**src/rtl/truth_table_sweeper.sv**
```systemverilog
// truth_table_sweeper
// Clocked stimulus generator and checker for a small combinational function block.
// It steps through every input combination in ascending order and samples the
// block's response for each one. The captured truth table is compared against
// EXPECTED, and a pass flag plus a one-cycle done pulse are raised at the end.
// All outputs are registered.

module truth_table_sweeper #(
    parameter int                        N_IN       = 3,
    parameter int                        SETTLE_CYC = 1,
    parameter logic [(1 << N_IN) - 1:0]  EXPECTED   = 8'h71
) (
    input  logic                        clk,
    input  logic                        reset,
    input  logic                        start,
    input  logic                        s_in,
    output logic [N_IN-1:0]             vec_out,
    output logic                        busy,
    output logic                        done,
    output logic                        pass,
    output logic [(1 << N_IN) - 1:0]    captured,
    output logic [(1 << N_IN) - 1:0]    mismatch,
    output logic [N_IN:0]               err_count
);

    // Number of vectors in one sweep.
    localparam int NVEC = 1 << N_IN;

    // Settle counter width; a zero-settle build still gets a 1-bit counter.
    localparam int CW = (SETTLE_CYC > 0) ? $clog2(SETTLE_CYC + 1) : 1;

    localparam logic [CW-1:0]   SETTLE_LOAD = CW'(SETTLE_CYC);
    localparam logic [N_IN-1:0] LAST_IDX    = N_IN'(NVEC - 1);

    // With no settle time the sweep goes straight from one sample to the next.
    localparam logic            SKIP_SETTLE = (SETTLE_CYC == 0) ? 1'b1 : 1'b0;

    // FSM encoding
    localparam logic [1:0] ST_IDLE   = 2'd0;
    localparam logic [1:0] ST_SETTLE = 2'd1;
    localparam logic [1:0] ST_SAMPLE = 2'd2;
    localparam logic [1:0] ST_DONE   = 2'd3;

    logic [1:0]      state_r;
    logic [1:0]      state_next_s;
    logic [N_IN-1:0] idx_r;
    logic [CW-1:0]   cnt_r;

    logic            sample_one_s;
    logic            sample_zero_s;
    logic            exp_bit_s;
    logic            miss_s;
    logic            last_s;

    // Count the set bits of a mismatch vector. Kept as a reference for the
    // running counter, which must always equal the popcount of mismatch.
    function automatic logic [N_IN:0] popcount(input logic [NVEC-1:0] v);
        logic [N_IN:0] acc;
        acc = {(N_IN + 1){1'b0}};
        for (int i = 0; i < NVEC; i++) begin
            acc = acc + {{N_IN{1'b0}}, v[i]};
        end
        return acc;
    endfunction

    // Classify the current response. x or z never counts as a valid 0 or 1.
    always_comb begin
        sample_one_s  = (s_in === 1'b1);
        sample_zero_s = (s_in === 1'b0);
        exp_bit_s     = EXPECTED[idx_r];
        if (exp_bit_s) begin
            miss_s = ~sample_one_s;
        end else begin
            miss_s = ~sample_zero_s;
        end
        last_s = (idx_r == LAST_IDX);
    end

    // Next-state logic for the sweep sequencer.
    always_comb begin
        state_next_s = state_r;
        case (state_r)
            ST_IDLE: begin
                if (start) begin
                    if (SKIP_SETTLE) begin
                        state_next_s = ST_SAMPLE;
                    end else begin
                        state_next_s = ST_SETTLE;
                    end
                end else begin
                    state_next_s = ST_IDLE;
                end
            end
            ST_SETTLE: begin
                // The counter reaches 0 on this cycle's decrement.
                if (cnt_r <= CW'(1)) begin
                    state_next_s = ST_SAMPLE;
                end else begin
                    state_next_s = ST_SETTLE;
                end
            end
            ST_SAMPLE: begin
                if (last_s) begin
                    state_next_s = ST_DONE;
                end else if (SKIP_SETTLE) begin
                    state_next_s = ST_SAMPLE;
                end else begin
                    state_next_s = ST_SETTLE;
                end
            end
            ST_DONE: begin
                state_next_s = ST_IDLE;
            end
            default: begin
                state_next_s = ST_IDLE;
            end
        endcase
    end

    // State register with synchronous reset.
    always_ff @(posedge clk) begin
        if (reset) begin
            state_r <= ST_IDLE;
        end else begin
            state_r <= state_next_s;
        end
    end

    // Datapath: vector index, settle timer, results and status outputs.
    always_ff @(posedge clk) begin
        if (reset) begin
            idx_r     <= {N_IN{1'b0}};
            cnt_r     <= {CW{1'b0}};
            vec_out   <= {N_IN{1'b0}};
            busy      <= 1'b0;
            done      <= 1'b0;
            pass      <= 1'b0;
            captured  <= {NVEC{1'b0}};
            mismatch  <= {NVEC{1'b0}};
            err_count <= {(N_IN + 1){1'b0}};
        end else begin
            done <= 1'b0;
            case (state_r)
                ST_IDLE: begin
                    if (start) begin
                        idx_r     <= {N_IN{1'b0}};
                        vec_out   <= {N_IN{1'b0}};
                        cnt_r     <= SETTLE_LOAD;
                        busy      <= 1'b1;
                        pass      <= 1'b0;
                        captured  <= {NVEC{1'b0}};
                        mismatch  <= {NVEC{1'b0}};
                        err_count <= {(N_IN + 1){1'b0}};
                    end
                end
                ST_SETTLE: begin
                    cnt_r <= cnt_r - CW'(1);
                end
                ST_SAMPLE: begin
                    captured[idx_r] <= sample_one_s;
                    mismatch[idx_r] <= miss_s;
                    // Each index is sampled once per sweep, so the count
                    // cannot exceed NVEC and never wraps.
                    err_count <= err_count + {{N_IN{1'b0}}, miss_s};
                    if (last_s) begin
                        busy <= 1'b0;
                    end else begin
                        idx_r   <= idx_r + N_IN'(1);
                        vec_out <= idx_r + N_IN'(1);
                        cnt_r   <= SETTLE_LOAD;
                    end
                end
                ST_DONE: begin
                    done <= 1'b1;
                    pass <= (err_count == {(N_IN + 1){1'b0}});
                end
                default: begin
                    busy <= 1'b0;
                end
            endcase
        end
    end

    // Debug view of the running error count derived from the mismatch map.
    logic [N_IN:0] err_ref_s;
    always_comb begin
        err_ref_s = popcount(mismatch);
    end

endmodule

```
**config.mk**
```make
export PLATFORM = ihp-sg13g2
export DESIGN_NAME = truth_table_sweeper
export DESIGN_NICKNAME = d
export VERILOG_FILES = /design/src/rtl/truth_table_sweeper.sv
export SDC_FILE = /design/constraint.sdc
export NUM_CORES = 1
export LEC_CHECK = 0
export BUFFER_PORTS_ARGS = -buffer_cell sg13g2_buf_2
export CELL_PAD_IN_SITES_DETAIL_PLACEMENT = 0
export CELL_PAD_IN_SITES_GLOBAL_PLACEMENT = 1
export CORE_MARGIN = 20
export CORE_UTILIZATION = 44
export DETAILED_ROUTE_END_ITERATION = 16
export PLACE_DENSITY_LB_ADDON = 0.1
export SLEW_MARGIN = 40
export SYNTH_ARGS = -nofsm -noshare
export SYNTH_HDL_FRONTEND = slang
export SYNTH_SLANG_ARGS = --single-unit
```
**constraint.sdc**
```tcl
create_clock -name clk -period 1.3 [get_ports clk]
set_input_delay 0.065 -clock clk [delete_from_list [all_inputs] [get_ports clk]]
set_output_delay 0.065 -clock clk [all_outputs]
set_load 0.1 [all_outputs]
```
# After elaboration in Yosys (flattened, before gate mapping)
# Memories as Yosys holds them, arrays and structs flattened. A register that Yosys moved wholly into a read port is not among the register bits.
# Cells that the tools add are included.
op_classes:
  n_addsub: 2
  mul: 0
  div: 0
  n_lt_le_gt_ge: 2
  eq_ne: 9
  shift: 0
  mux: 25
  bitwise: 2
  reduce_logical: 9
op_table:
  columns: ["cell", "count"]
  rows:
  - ["$pmux W8 S2", 2]
  - ["$bwmux W8", 2]
  - ["$mux W3", 4]
  - ["$mux W1", 8]
  - ["$mux W8", 1]
  - ["$pmux W2 S4", 1]
  - ["$pmux W4 S2", 1]
  - ["$ne A2 B2 Y1 const B", 3]
  - ["$pmux W3 S2", 1]
  - ["$reduce_and A3 Y1", 2]
  - ["$add A4 B1 Y4", 1]
  - ["$eq A2 B2 Y1 const B", 2]
  - ["$logic_not A4 Y1", 1]
  - ["$lt A3 B4 Y1 const B", 1]
  - ["$mux W4", 1]
  - ["$pmux W1 S2", 2]
  - ["$reduce_and A2 Y1", 2]
  - ["$reduce_bool A2 Y1", 2]
  - ["$add A3 B1 Y3 const B", 1]
  - ["$demux W1 S3", 1]
  - ["$eq A3 B3 Y1 const B", 1]
  - ["$ge A3 B1 Y1 const B", 1]
  - ["$eq A2 B1 Y1 const B", 1]
  - ["$eqx A1 B1 Y1 const B", 2]
  - ["4 further kinds", 5]
word_totals:
  ff_bits: 28
  latch_bits: 0
  mem_bits_rw: 0
  mem_bits_ro: 8
  inputBits: 4
  out_inout_bits: 26
  word_cells: 58
  memories: 1
memory_table:
  columns: ["name", "depth", "word_bits", "read_ports", "rd_ports_with_merged_regs", "wr", "line", "rtl"]
  rows:
  - ["(no name shown)", 8, 1, 1, 1, 0, "70", "exp_bit_s = EXPECTED[idx_r];"]

# Logic depth before layout (Yosys ltp)
# Gate-level depths: netlist of the first run.
logic_depth:
  depth_word: 6
  ltp_mapped: 6
  ltp_nobuf: 4

# Worst setup path after synthesis of the first run
# OpenSTA, ideal clock, no wires.
synth_timing:
  path_type: "register to register"
  start: "register idx_r[1]"
  end: "register captured[7]"
  setup_time_ns: 0.126
  t_arrival_ns: 1.109
  required_time_ns: 1.174
  setup_slack_ns: 0.065
  stages_incl_launch_ff: 6
  path_buffers: 1
  period_less_slack_ns: 1.235
  cell_sequence: "dfrbpq_1 > nand3b_1 > or2_1 > buf_4 > or2_1 > a21oi_1"
synth_between:
  elab_chain_cells: 6
  elab_cells_between_ends: 7
  cone_classes: "order compare: 2; mux: 4; reduce/logical: 1"
synth_rtl:
  columns: ["element", "line", "rtl"]
  rows:
  - ["from (decl)", "46", "logic [N_IN-1:0] idx_r;"]
  - ["from (signal assigned)", "132", "idx_r <= {N_IN{1'b0}};"]
  - ["from (signal assigned)", "146", "idx_r <= {N_IN{1'b0}};"]
  - ["from (signal assigned)", "168", "idx_r <= idx_r + N_IN'(1);"]
  - ["$lt A3 B4 Y1 (not written as such) or $ge A3 B1 Y1 (tied branches)", "160", "captured[idx_r] <= sample_one_s;"]
  - ["$logic_and A1 B1 Y1 (not written as such)", "160", null]
  - ["$mux W1 (not written as such)", "160", null]
  - ["$demux W1 S3 (*)", "160", null]
  - ["$bwmux W8 (*)", "160", null]
  - ["$pmux W8 S2 (*)", "143", "case (state_r)"]
  - ["to (signal assigned)", "138", "captured <= {NVEC{1'b0}};"]
  - ["to (signal assigned)", "151", "captured <= {NVEC{1'b0}};"]
  - ["to (signal, indexed assignment)", "160", null]
  - ["to (decl)", "21", "output logic [(1 << N_IN) - 1:0] captured,"]
# Mark *: on every way between the ends. The rest lies on a longest branch, timed or not.
# A chain may end at the register's enable or synchronous reset.

# Worst setup path in the final report of the first run
layout_timing:
  start: "register state_r[1]"
  end: "register mismatch[3]"
layout_between:
  elab_chain_cells: 3
  elab_cells_between_ends: 6
  cone_classes: "eq/ne: 2; mux: 1; reduce/logical: 3"
layout_rtl:
  columns: ["element", "line", "rtl"]
  rows:
  - ["from (decl)", "44", "logic [1:0] state_r;"]
  - ["from (signal assigned)", "125", "state_r <= state_next_s;"]
  - ["$eq A2 B2 Y1 or $logic_not A2 Y1 (tied branches)", "143", null]
  - ["$reduce_bool A2 Y1 (no source line) or $ne A2 B2 Y1 (tied branches)", null, null]
  - ["$reduce_and A2 Y1 (no source line)", null, null]
  - ["to (signal assigned)", "139", "mismatch <= {NVEC{1'b0}};"]
  - ["to (signal assigned)", "152", "mismatch <= {NVEC{1'b0}};"]
  - ["to (signal, indexed assignment)", "161", "mismatch[idx_r] <= miss_s;"]
  - ["to (decl)", "22", "output logic [(1 << N_IN) - 1:0] mismatch,"]
# Several ways; a longest one is shown, not always the timed one.

==> results.py, run 1 <==
metrics = {
    "global_route": {
        "grt_max_degree": 9,
        "grt_first_pass_wirelength_mm": 8.035,
        "gr-usage-metal4_pct": 0,
        "gr-usage-metal2_pct": 14.33,
        "grt_pass1_vias": 1258,
        "antenna_found_initial": 0,
        "grt_usage_pct": 5.376,
        "metal3_usage_pct": 7.985,
        "overflow": 0,
        "busiest_layer": "Metal2",
    },
    "clock_tree": {
        "clkTransAtPathRegs_ns": 0.04,
        "cts.sinks": 29,
        "cts_buffers": 9,
        "htreeDepth": 3,
        "cts_setup_buffers": 0,
        "cts_tree": "done",
        "post_cts_resize_count": 0,
        "clock_latency_ns": 0.22,
        "cts_hold_buf": 0,
        "cts-root-buf": "buf_4",
        "clk_path_buf_depth": 2,
    },
    "yosys": {
        "synth_area_per_cell_sq_um": 16.99,
        "yosysUniqueCellTypes": 28,
        "synth_area_leader_cell": "dfrbpq_1",
        "yosysTopAreaCellShare_pct": 53.27,
        "synth_cells": 157,
        "ys_dominant_reg_cell": "dfrbpq_1",
        "ys_seq_area_share_pct": 53.27,
        "yosys_warnings": 1,
        "synth.ff_latch_count": 29,
        "syn_area_sq_um": 2667,
        "synth.area.top_cells": "dfrbpq_1 (53%), a21oi_1 (6.8%), nand3b_1 (5.2%)",
    },
    "power": {
        "p_leak_nw": 154.7,
        "power_density_nw_per_um2": 563.9,
        "vdd_drop_max_v": 0.01700,
        "total_power_mw": 1.809,
    },
    "final_layout": {
        "fill_cells": 320,
        "diodes": 0,
        "final_nets": 229,
        "areaGrowthSynthToFinish_pct": 20.27,
        "layout-drive-gt1-share_pct": 18.14,
        "fin_util_pct": 57.80,
    },
    "flow_run": {
        "drv_cap": 0,
    },
    "timing": {
        "fin_worst_skew_ns": 0.002113,
        "tns_ns": 0,
        "hold_viol_final": 0,
        "period_minus_slack_ns": 1.133,
        "clock.fmax_mhz": 882.7,
        "finalCritPeriodShare_pct": 87.14,
        "grt_setup_unrepaired": "no",
        "setup_violations": 0,
        "worstMarginPinSlew_ns": 0.3117,
        "relSlewSlack_pct": 87.57,
        "drv_fanout": 0,
        "drv_slew": 0,
    },
    "detailed_routing": {
        "first_pass_iters": 4,
        "wl_per_cell_um": 21.80,
        "routed_wl_mm": 4.927,
        "via_count": 1222,
        "route.detailed.drc": 0,
        "via_per_inst": 5.407,
        "drtIter0Drc": 82,
        "ant_nets": 0,
    },
    "floorplanning": {
        "ios": 30,
        "die_x_um": 117.9,
        "start_util_pct": 48.05,
        "die_area_sq_um": 13890,
        "tap-cell-count": 0,
        "coreArea_sq_um": 5550,
        "fp.dieH_um": 117.9,
        "core.rowCount": 19,
    },
    "worst_setup_path": {
        "crit_chain": "buf_1 > nand3b_1 > nor2_1 > nand3b_1 > a21oi_1",
        "crit_path_top_delay_cell": "nor2_1",
        "cp_max_fo": 6,
        "start_kind": "flop",
        "crit_type": "reg2reg",
        "end_kind": "flop",
        "arrival_ns": 1.23,
        "critPathTopFamily": "simple AND/OR/NAND/NOR gates",
        "worstPathRequired_ns": 1.40,
        "cpPeakStageDelay_ns": 0.24,
        "crit_buf_inv": 1,
        "cpMostUsedCell": "nand3b_1",
    },
    "placement": {
        "dp_hpwl_mm": 3.860,
        "globalplace.congestion": 0.4782,
        "port_buffers": 29,
    },
    "worst_hold_path": {
        "hp-class": "in2reg",
    },
    "outcome": {
        "status": "complete, no violations",
    },
}
[sequential cells by signal, summed over array words and instances, names as in the netlist]
| name | count |
|---|---|
| busy | 1 |
| captured | 8 |
| done | 1 |
| err_count | 4 |
| exp_bit_s | 1 |
| idx_r | 3 |
| mismatch | 8 |
| pass | 1 |
| state_r | 2 |
[through the flow]
stage               cell area, sq um  worst slack, ns  hold slack [ns]  std cells
floorplan                       2870          0.06475           0.2351        185
global placement                3061           0.2711           0.2564        214
detailed placement              3061           0.1885           0.2588        214
CTS                             3208           0.1712          0.02787        226
global route                    3208          0.06031          0.02770        226
finish                          3208           0.1672          0.02887        226
[synthesized netlist by cell type, types with 4 or more instances]
| master | instances |
|---|---|
| a21oi_1 | 20 |
| nor4_1 | 4 |
| nor3_1 | 5 |
| o21ai_1 | 7 |
| inv_1 | 9 |
| nand3b_1 | 11 |
| nand2b_1 | 8 |
| buf_8 | 4 |
| dfrbpq_1 | 29 |
| nor2_1 | 13 |
| nand3_1 | 6 |
| nand2_1 | 16 |
[power by group]
group	internal (mW)	switching (mW)	total, mW
Sequential	1.22	0.00795	1.22
Clock	0.259	0.209	0.468
Combinational	0.0294	0.0860	0.115
Total	1.51	0.303	1.81
[path summary, 6_finish.rpt]
check | start | endpoint | slack, ns | depth (start not counted)
setup / recovery | state_r[1]$_SDFF_PP0_ | mismatch[3]$_SDFFE_PP0P_ | 0.17 | 5
hold / removal | reset | captured[3]$_SDFFE_PP0P_ | 0.03 | 2
setup reg to reg | state_r[1]$_SDFF_PP0_ | mismatch[3]$_SDFFE_PP0P_ | 0.17 | 5
hold reg to reg | mismatch[0]$_SDFFE_PP0P_ | mismatch[0]$_SDFFE_PP0P_ | 0.30 | 2
[final cells by class]
cell class / count / area (sq um) / share of cell area [%]
clock inverters: 3 / 16.33 / 0.5090
tie cells: 29 / 210.5 / 6.561
multi-input cells: 109 / 1051 / 32.75
clock buffers: 9 / 130.6 / 4.072
inverters: 9 / 48.99 / 1.527
repair buffers: 38 / 330.2 / 10.29
flip-flops and latches: 29 / 1421 / 44.29
[metal layers]
metal	wire length, um	vias up
Metal5	0	-
Metal2	2774	546
Metal3	2118	8
Metal4	34	0
Metal1	-	668
[cells in the final DEF (no fill, tap or decap)]
cell type,instances
nand3_1,6
a221oi_1,2
dfrbpq_1,29
and4_1,1
and2_1,1
or2_1,3
nand2_1,16
nand2b_2,1
nor2_1,13
nor4_1,4
buf_4,9
nor2b_1,2
nor3_1,5
nand2b_1,8
xor2_1,1
a21oi_1,20
nand4_1,1
o21ai_1,7
a22oi_1,2
mux2_1,3
inv_1,12
buf_2,30
or2_2,1
nand3b_1,11
tiehi,29
buf_1,8
xnor2_1,1
[logic make-up after synthesis]
group           synth area share, %
simple gates                  25.17
buf+inv                       7.075
xor+xnor                      1.088
mux                           2.041
compound gates                11.09
other cells                  0.2721
flops                         53.27
(Power assumes the default switching activity.)
==> run 2: changes to the inputs <==
--- a/config.mk
+++ b/config.mk
@@ -12,6 +12,7 @@
 export CORE_UTILIZATION = 44
 export DETAILED_ROUTE_END_ITERATION = 16
 export PLACE_DENSITY_LB_ADDON = 0.1
+export RECOVER_POWER = 100
 export SLEW_MARGIN = 40
 export SYNTH_ARGS = -nofsm -noshare
 export SYNTH_HDL_FRONTEND = slang
==> run 2 against run 1 <==
Net effect:
- register-to-register slack hardly changed
- critical path type unchanged
- highest routed layer unchanged
- largest power group unchanged
- power is 0.11% lower
- flip-flop and latch count stayed put
==> results.py, run 2 (same netlist as run 1, synthesis figures left out) <==
metrics = {
    "timing": {
        "hold_viol_final": 0,
        "setup_slack_ns": 0.1791,
        "grt_setup_unrepaired": "no",
        "tns_ns": 0,
        "period_minus_slack_ns": 1.121,
        "worstMarginPinSlew_ns": 0.4290,
        "drv_fanout": 0,
        "relSlewSlack_pct": 82.89,
        "fin_worst_skew_ns": 0.002246,
        "whs_ns": 0.02654,
        "drv_slew": 0,
        "clock.fmax_mhz": 892.2,
        "finalCritPeriodShare_pct": 86.22,
        "setup_violations": 0,
    },
    "final_layout": {
        "layout_common_cells": "buf_1 (34), dfrbpq_1 (29), tiehi (29), a21oi_1 (20), nand2_1 (16)",
        "diodes": 0,
        "final_nets": 229,
        "final_common_cell": "buf_1",
        "reg_top3": "captured: 8 flops, mismatch: 8 flops, err_count: 4 flops",
        "areaGrowthSynthToFinish_pct": 18.30,
        "layout-drive-gt1-share_pct": 6.195,
        "fin_util_pct": 56.85,
    },
    "detailed_routing": {
        "routed_wl_mm": 4.899,
        "ant_nets": 0,
        "via_count": 1226,
        "route.detailed.drc": 0,
        "via_per_inst": 5.425,
        "first_pass_iters": 4,
        "wl_per_cell_um": 21.68,
        "drtIter0Drc": 67,
    },
    "floorplanning": {
        "ios": 30,
        "core.rowCount": 19,
        "die_x_um": 117.9,
        "fp.dieH_um": 117.9,
        "tap-cell-count": 0,
        "die_area_sq_um": 13890,
        "coreArea_sq_um": 5550,
        "start_util_pct": 48.05,
    },
    "worst_setup_path": {
        "end_kind": "flop",
        "crit_type": "reg2reg",
        "cp_max_fo": 6,
        "arrival_ns": 1.22,
        "crit_chain": "buf_1 > nand3b_1 > nor2_1 > nand3b_1 > a21oi_1",
        "crit_buf_inv": 1,
        "worstPathRequired_ns": 1.40,
        "crit_path_top_delay_cell": "nor2_1",
        "critPathTopFamily": "simple AND/OR/NAND/NOR gates",
        "cpMostUsedCell": "nand3b_1",
        "cpPeakStageDelay_ns": 0.24,
        "start_kind": "flop",
    },
    "clock_tree": {
        "clkTransAtPathRegs_ns": 0.04,
        "cts.sinks": 29,
        "post_cts_resize_count": 0,
        "htreeDepth": 3,
        "cts_setup_buffers": 0,
        "clock_latency_ns": 0.22,
        "cts_tree": "done",
        "cts_hold_buf": 0,
        "cts-root-buf": "buf_4",
        "cts_buffers": 9,
        "clk_path_buf_depth": 2,
    },
    "flow_run": {
        "drv_cap": 0,
    },
    "global_route": {
        "overflow": 0,
        "grt_first_pass_wirelength_mm": 8.035,
        "grt_max_degree": 9,
        "grt_pass1_vias": 1258,
        "grt_usage_pct": 5.376,
        "antenna_found_initial": 0,
    },
    "worst_hold_path": {
        "hp-class": "in2reg",
    },
    "power": {
        "total_power_mw": 1.807,
        "vdd_drop_max_v": 0.01807,
        "p_leak_nw": 154.3,
        "power_density_nw_per_um2": 572.7,
    },
    "outcome": {
        "status": "complete, no violations",
    },
    "placement": {
        "port_buffers": 29,
        "dp_hpwl_mm": 3.860,
        "pre_cts_ws_ns": 0.1885,
        "globalplace.congestion": 0.4782,
    },
}
run 2: through the flow:
step	instance area [sq um]	cells
2_1_floorplan	2870	185
3_3_place_gp	3061	214
3_5_place_dp	3061	214
4_1_cts	3208	226
5_1_grt	3155	226
6_report	3155	226
run 2: power breakdown:
part	internal, mW	total, mW	switching (mW)
clock	0.259	0.469	0.210
combinational	0.0271	0.113	0.0859
sequential	1.22	1.22	0.00792
run 2: layout make-up:
cell class,instances,area [sq um]
Clock buffer,9,130.6
Clock inverter,3,16.33
Fill cell,332,2395
Inverter,9,48.99
Multi-Input combinational cell,109,1045
Sequential cell,29,1421
Tie cell,29,210.5
Timing Repair Buffer,38,283.0
run 2: path summary, 6_finish.rpt:
check | startpoint | endpoint | slack (ns) | cells past startpoint
hold reg to reg | mismatch[0]$_SDFFE_PP0P_ | mismatch[0]$_SDFFE_PP0P_ | 0.30 | 2
setup / recovery | state_r[1]$_SDFF_PP0_ | captured[3]$_SDFFE_PP0P_ | 0.18 | 5
setup reg to reg | state_r[1]$_SDFF_PP0_ | captured[3]$_SDFFE_PP0P_ | 0.18 | 5
hold / removal | reset | captured[3]$_SDFFE_PP0P_ | 0.03 | 2
run 2: per-layer routing:
layer / wire (um) / vias to the layer above / share of wire (%) / GRT usage, %
Metal1: - / 666 / - / -
Metal2: 2710 / 544 / 55 / 14.33
Metal3: 2119 / 16 / 43 / 7.985
Metal5: 0 / - / 0 / 0
Metal4: 69 / 0 / 1.4 / 0
==> run 3: changes to the inputs <==
--- a/config.mk
+++ b/config.mk
@@ -13,6 +13,7 @@
 export DETAILED_ROUTE_END_ITERATION = 16
 export PLACE_DENSITY_LB_ADDON = 0.1
 export RECOVER_POWER = 100
+export SETUP_SLACK_MARGIN = 0.4
 export SLEW_MARGIN = 40
 export SYNTH_ARGS = -nofsm -noshare
 export SYNTH_HDL_FRONTEND = slang
==> run 3 against run 2 <==
Net effect:
- clock skew up 0.0016 ns
- clock power up 12%
- worst hold slack worse by 0.013 ns
- critical path depth unchanged
- maximum frequency up 7.8%
- die area unchanged
- wire length up 7.6%
- count of clock-buffer cells in the layout up 4
==> results.py, run 3 (same netlist as run 1, synthesis figures left out) <==
metrics = {
    "outcome": {
        "status": "complete, no violations",
    },
    "global_route": {
        "grt_first_pass_wirelength_mm": 8.337,
        "grt_pass1_vias": 1348,
        "grt_usage_pct": 5.582,
        "grt_max_degree": 9,
        "antenna_found_initial": 0,
        "overflow": 0,
    },
    "placement": {
        "postPlaceCellArea_sq_um": 3092,
        "port_buffers": 29,
        "dp_hpwl_mm": 3.893,
        "globalplace.congestion": 0.4781,
    },
    "final_layout": {
        "reg_top3": "captured: 8 flops, mismatch: 8 flops, err_count: 4 flops",
        "final_nets": 253,
        "areaGrowthSynthToFinish_pct": 28.03,
        "fin_util_pct": 61.52,
        "final_common_cell": "buf_1",
        "diodes": 0,
        "layout_common_cells": "buf_1 (54), tiehi (29), dfrbpq_1 (22), a21oi_1 (19), nand2_1 (15)",
        "final_area_sq_um": 3415,
        "layout-drive-gt1-share_pct": 13.78,
    },
    "power": {
        "power_density_nw_per_um2": 552.5,
        "vdd_drop_max_v": 0.01103,
        "p_leak_nw": 140.9,
        "total_power_mw": 1.886,
    },
    "timing": {
        "tns_ns": 0,
        "worstMarginPinSlew_ns": 0.4369,
        "period_minus_slack_ns": 1.039,
        "relSlewSlack_pct": 82.58,
        "drv_fanout": 0,
        "drv_slew": 0,
        "grt_setup_unrepaired": "yes",
        "clock.fmax_mhz": 962.1,
        "hold_viol_final": 0,
        "setup_violations": 0,
        "fin_worst_skew_ns": 0.003826,
        "finalCritPeriodShare_pct": 79.95,
    },
    "clock_tree": {
        "cts_hold_buf": 0,
        "clkTransAtPathRegs_ns": 0.04,
        "htreeDepth": 3,
        "cts_buffers": 9,
        "clock_latency_ns": 0.23,
        "cts.sinks": 29,
        "clk_path_buf_depth": 2,
        "cts_tree": "done",
        "cts-root-buf": "buf_4",
    },
    "worst_setup_path": {
        "start_kind": "flop",
        "crit-reg2reg-launch": "state_r[1]$_SDFF_PP0_",
        "cp_max_fo": 7,
        "rr_endpoint": "exp_bit_s$_DFF_P_",
        "reg2reg_slack_ns": 0.26,
        "arrival_ns": 1.14,
        "end_kind": "flop",
        "reg2reg_depth": 5,
        "worstPathRequired_ns": 1.40,
        "crit_type": "reg2reg",
    },
    "worst_hold_path": {
        "min_to": "busy$_SDFFE_PP0P_",
        "hold_start": "reset",
        "min_path_cells": 2,
        "hp-class": "in2reg",
    },
    "detailed_routing": {
        "metal4_length_um": 122,
        "dr_wl_metal3_mm": 2.223,
        "route.detailed.drc": 0,
        "via_per_inst": 5.228,
        "first_pass_iters": 4,
        "wl_per_cell_um": 20.75,
        "drtIter0Drc": 77,
        "via_count": 1328,
        "ant_nets": 0,
        "routed_wl_mm": 5.271,
        "wl_metal2_mm": 2.925,
    },
    "flow_run": {
        "drv_cap": 0,
    },
    "floorplanning": {
        "ios": 30,
        "core.rowCount": 19,
        "coreArea_sq_um": 5550,
        "start_util_pct": 48.05,
        "tap-cell-count": 0,
        "fp.dieH_um": 117.9,
        "die_x_um": 117.9,
        "die_area_sq_um": 13890,
    },
}
[run 3: changes by cell type in the layout (fill, tap and decap cells not counted), moves of 2 or more]
cell	before	now
buf_1	34	54
buf_2	4	11
nor2_1	13	11
dfrbpq_1	29	22
dfrbpq_2	0	7
nor2_2	0	2
[run 3: metrics by stage]
| step | std cells | setup WS (ns) | hold slack (ns) |
|---|---|---|---|
| floorplan | 185 | 0.2674 | 0.2351 |
| global placement | 214 | 0.2760 | 0.2416 |
| detailed placement | 214 | 0.2640 | 0.2437 |
| CTS | 248 | 0.3959 | 0.008801 |
| global route | 254 | 0.1793 | 0.007197 |
| finish | 254 | 0.2606 | 0.01332 |
[run 3: layout make-up]
class | instances | area (sq um)
clock buffer | 13 | 159.7
clock inverter | 3 | 16.33
fill | 335 | 2136
inverter | 9 | 50.80
multi-input combinational | 109 | 1067
sequential | 29 | 1433
tie | 29 | 210.5
timing repair buffer | 62 | 477.2
[run 3: report_power, final]
part / total [mW] / internal (mW) / switching [mW]
Clock: 0.527 / 0.294 / 0.233
Sequential: 1.22 / 1.22 / 0.00714
Combinational: 0.135 / 0.0422 / 0.0924
[run 3: routing by layer]
| layer | part of all wire, % | vias to the layer above | global-route usage (%) |
|---|---|---|---|
| Metal5 | 0 | - | 0 |
| Metal4 | 2.3 | 0 | 0 |
| Metal3 | 42 | 23 | 8.678 |
| Metal2 | 55 | 586 | 14.37 |
| Metal1 | - | 719 | - |
[run 3: worst max path at each step]
stage	start	cells past startpoint	endpoint
6_report	state_r[1]$_SDFF_PP0_	5	exp_bit_s$_DFF_P_
5_1_grt	state_r[1]$_SDFF_PP0_	5	mismatch[3]$_SDFFE_PP0P_
4_1_cts	state_r[1]$_SDFF_PP0_	5	mismatch[3]$_SDFFE_PP0P_
3_5_place_dp	state_r[1]$_SDFF_PP0_	4	mismatch[3]$_SDFFE_PP0P_
3_3_place_gp	state_r[0]$_SDFF_PP0_	4	mismatch[3]$_SDFFE_PP0P_
2_1_floorplan	idx_r[1]$_SDFFE_PP0P_	5	captured[7]$_SDFFE_PP0P_
[run 3: timing repair]
item | CTS | global route
resized for setup | 10 | 15
endpoints found under the setup margin | 26 | 28
pin swaps | 4 | 18
setup buffers | 18 | 6
[run 3: worst max-delay path, stage by stage (launching register included)]
cell      delay, ns
dfrbpq_1       0.23
buf_1          0.11
nor2b_1        0.24
nor3_1         0.08
nor4_1         0.17
o21ai_1        0.08
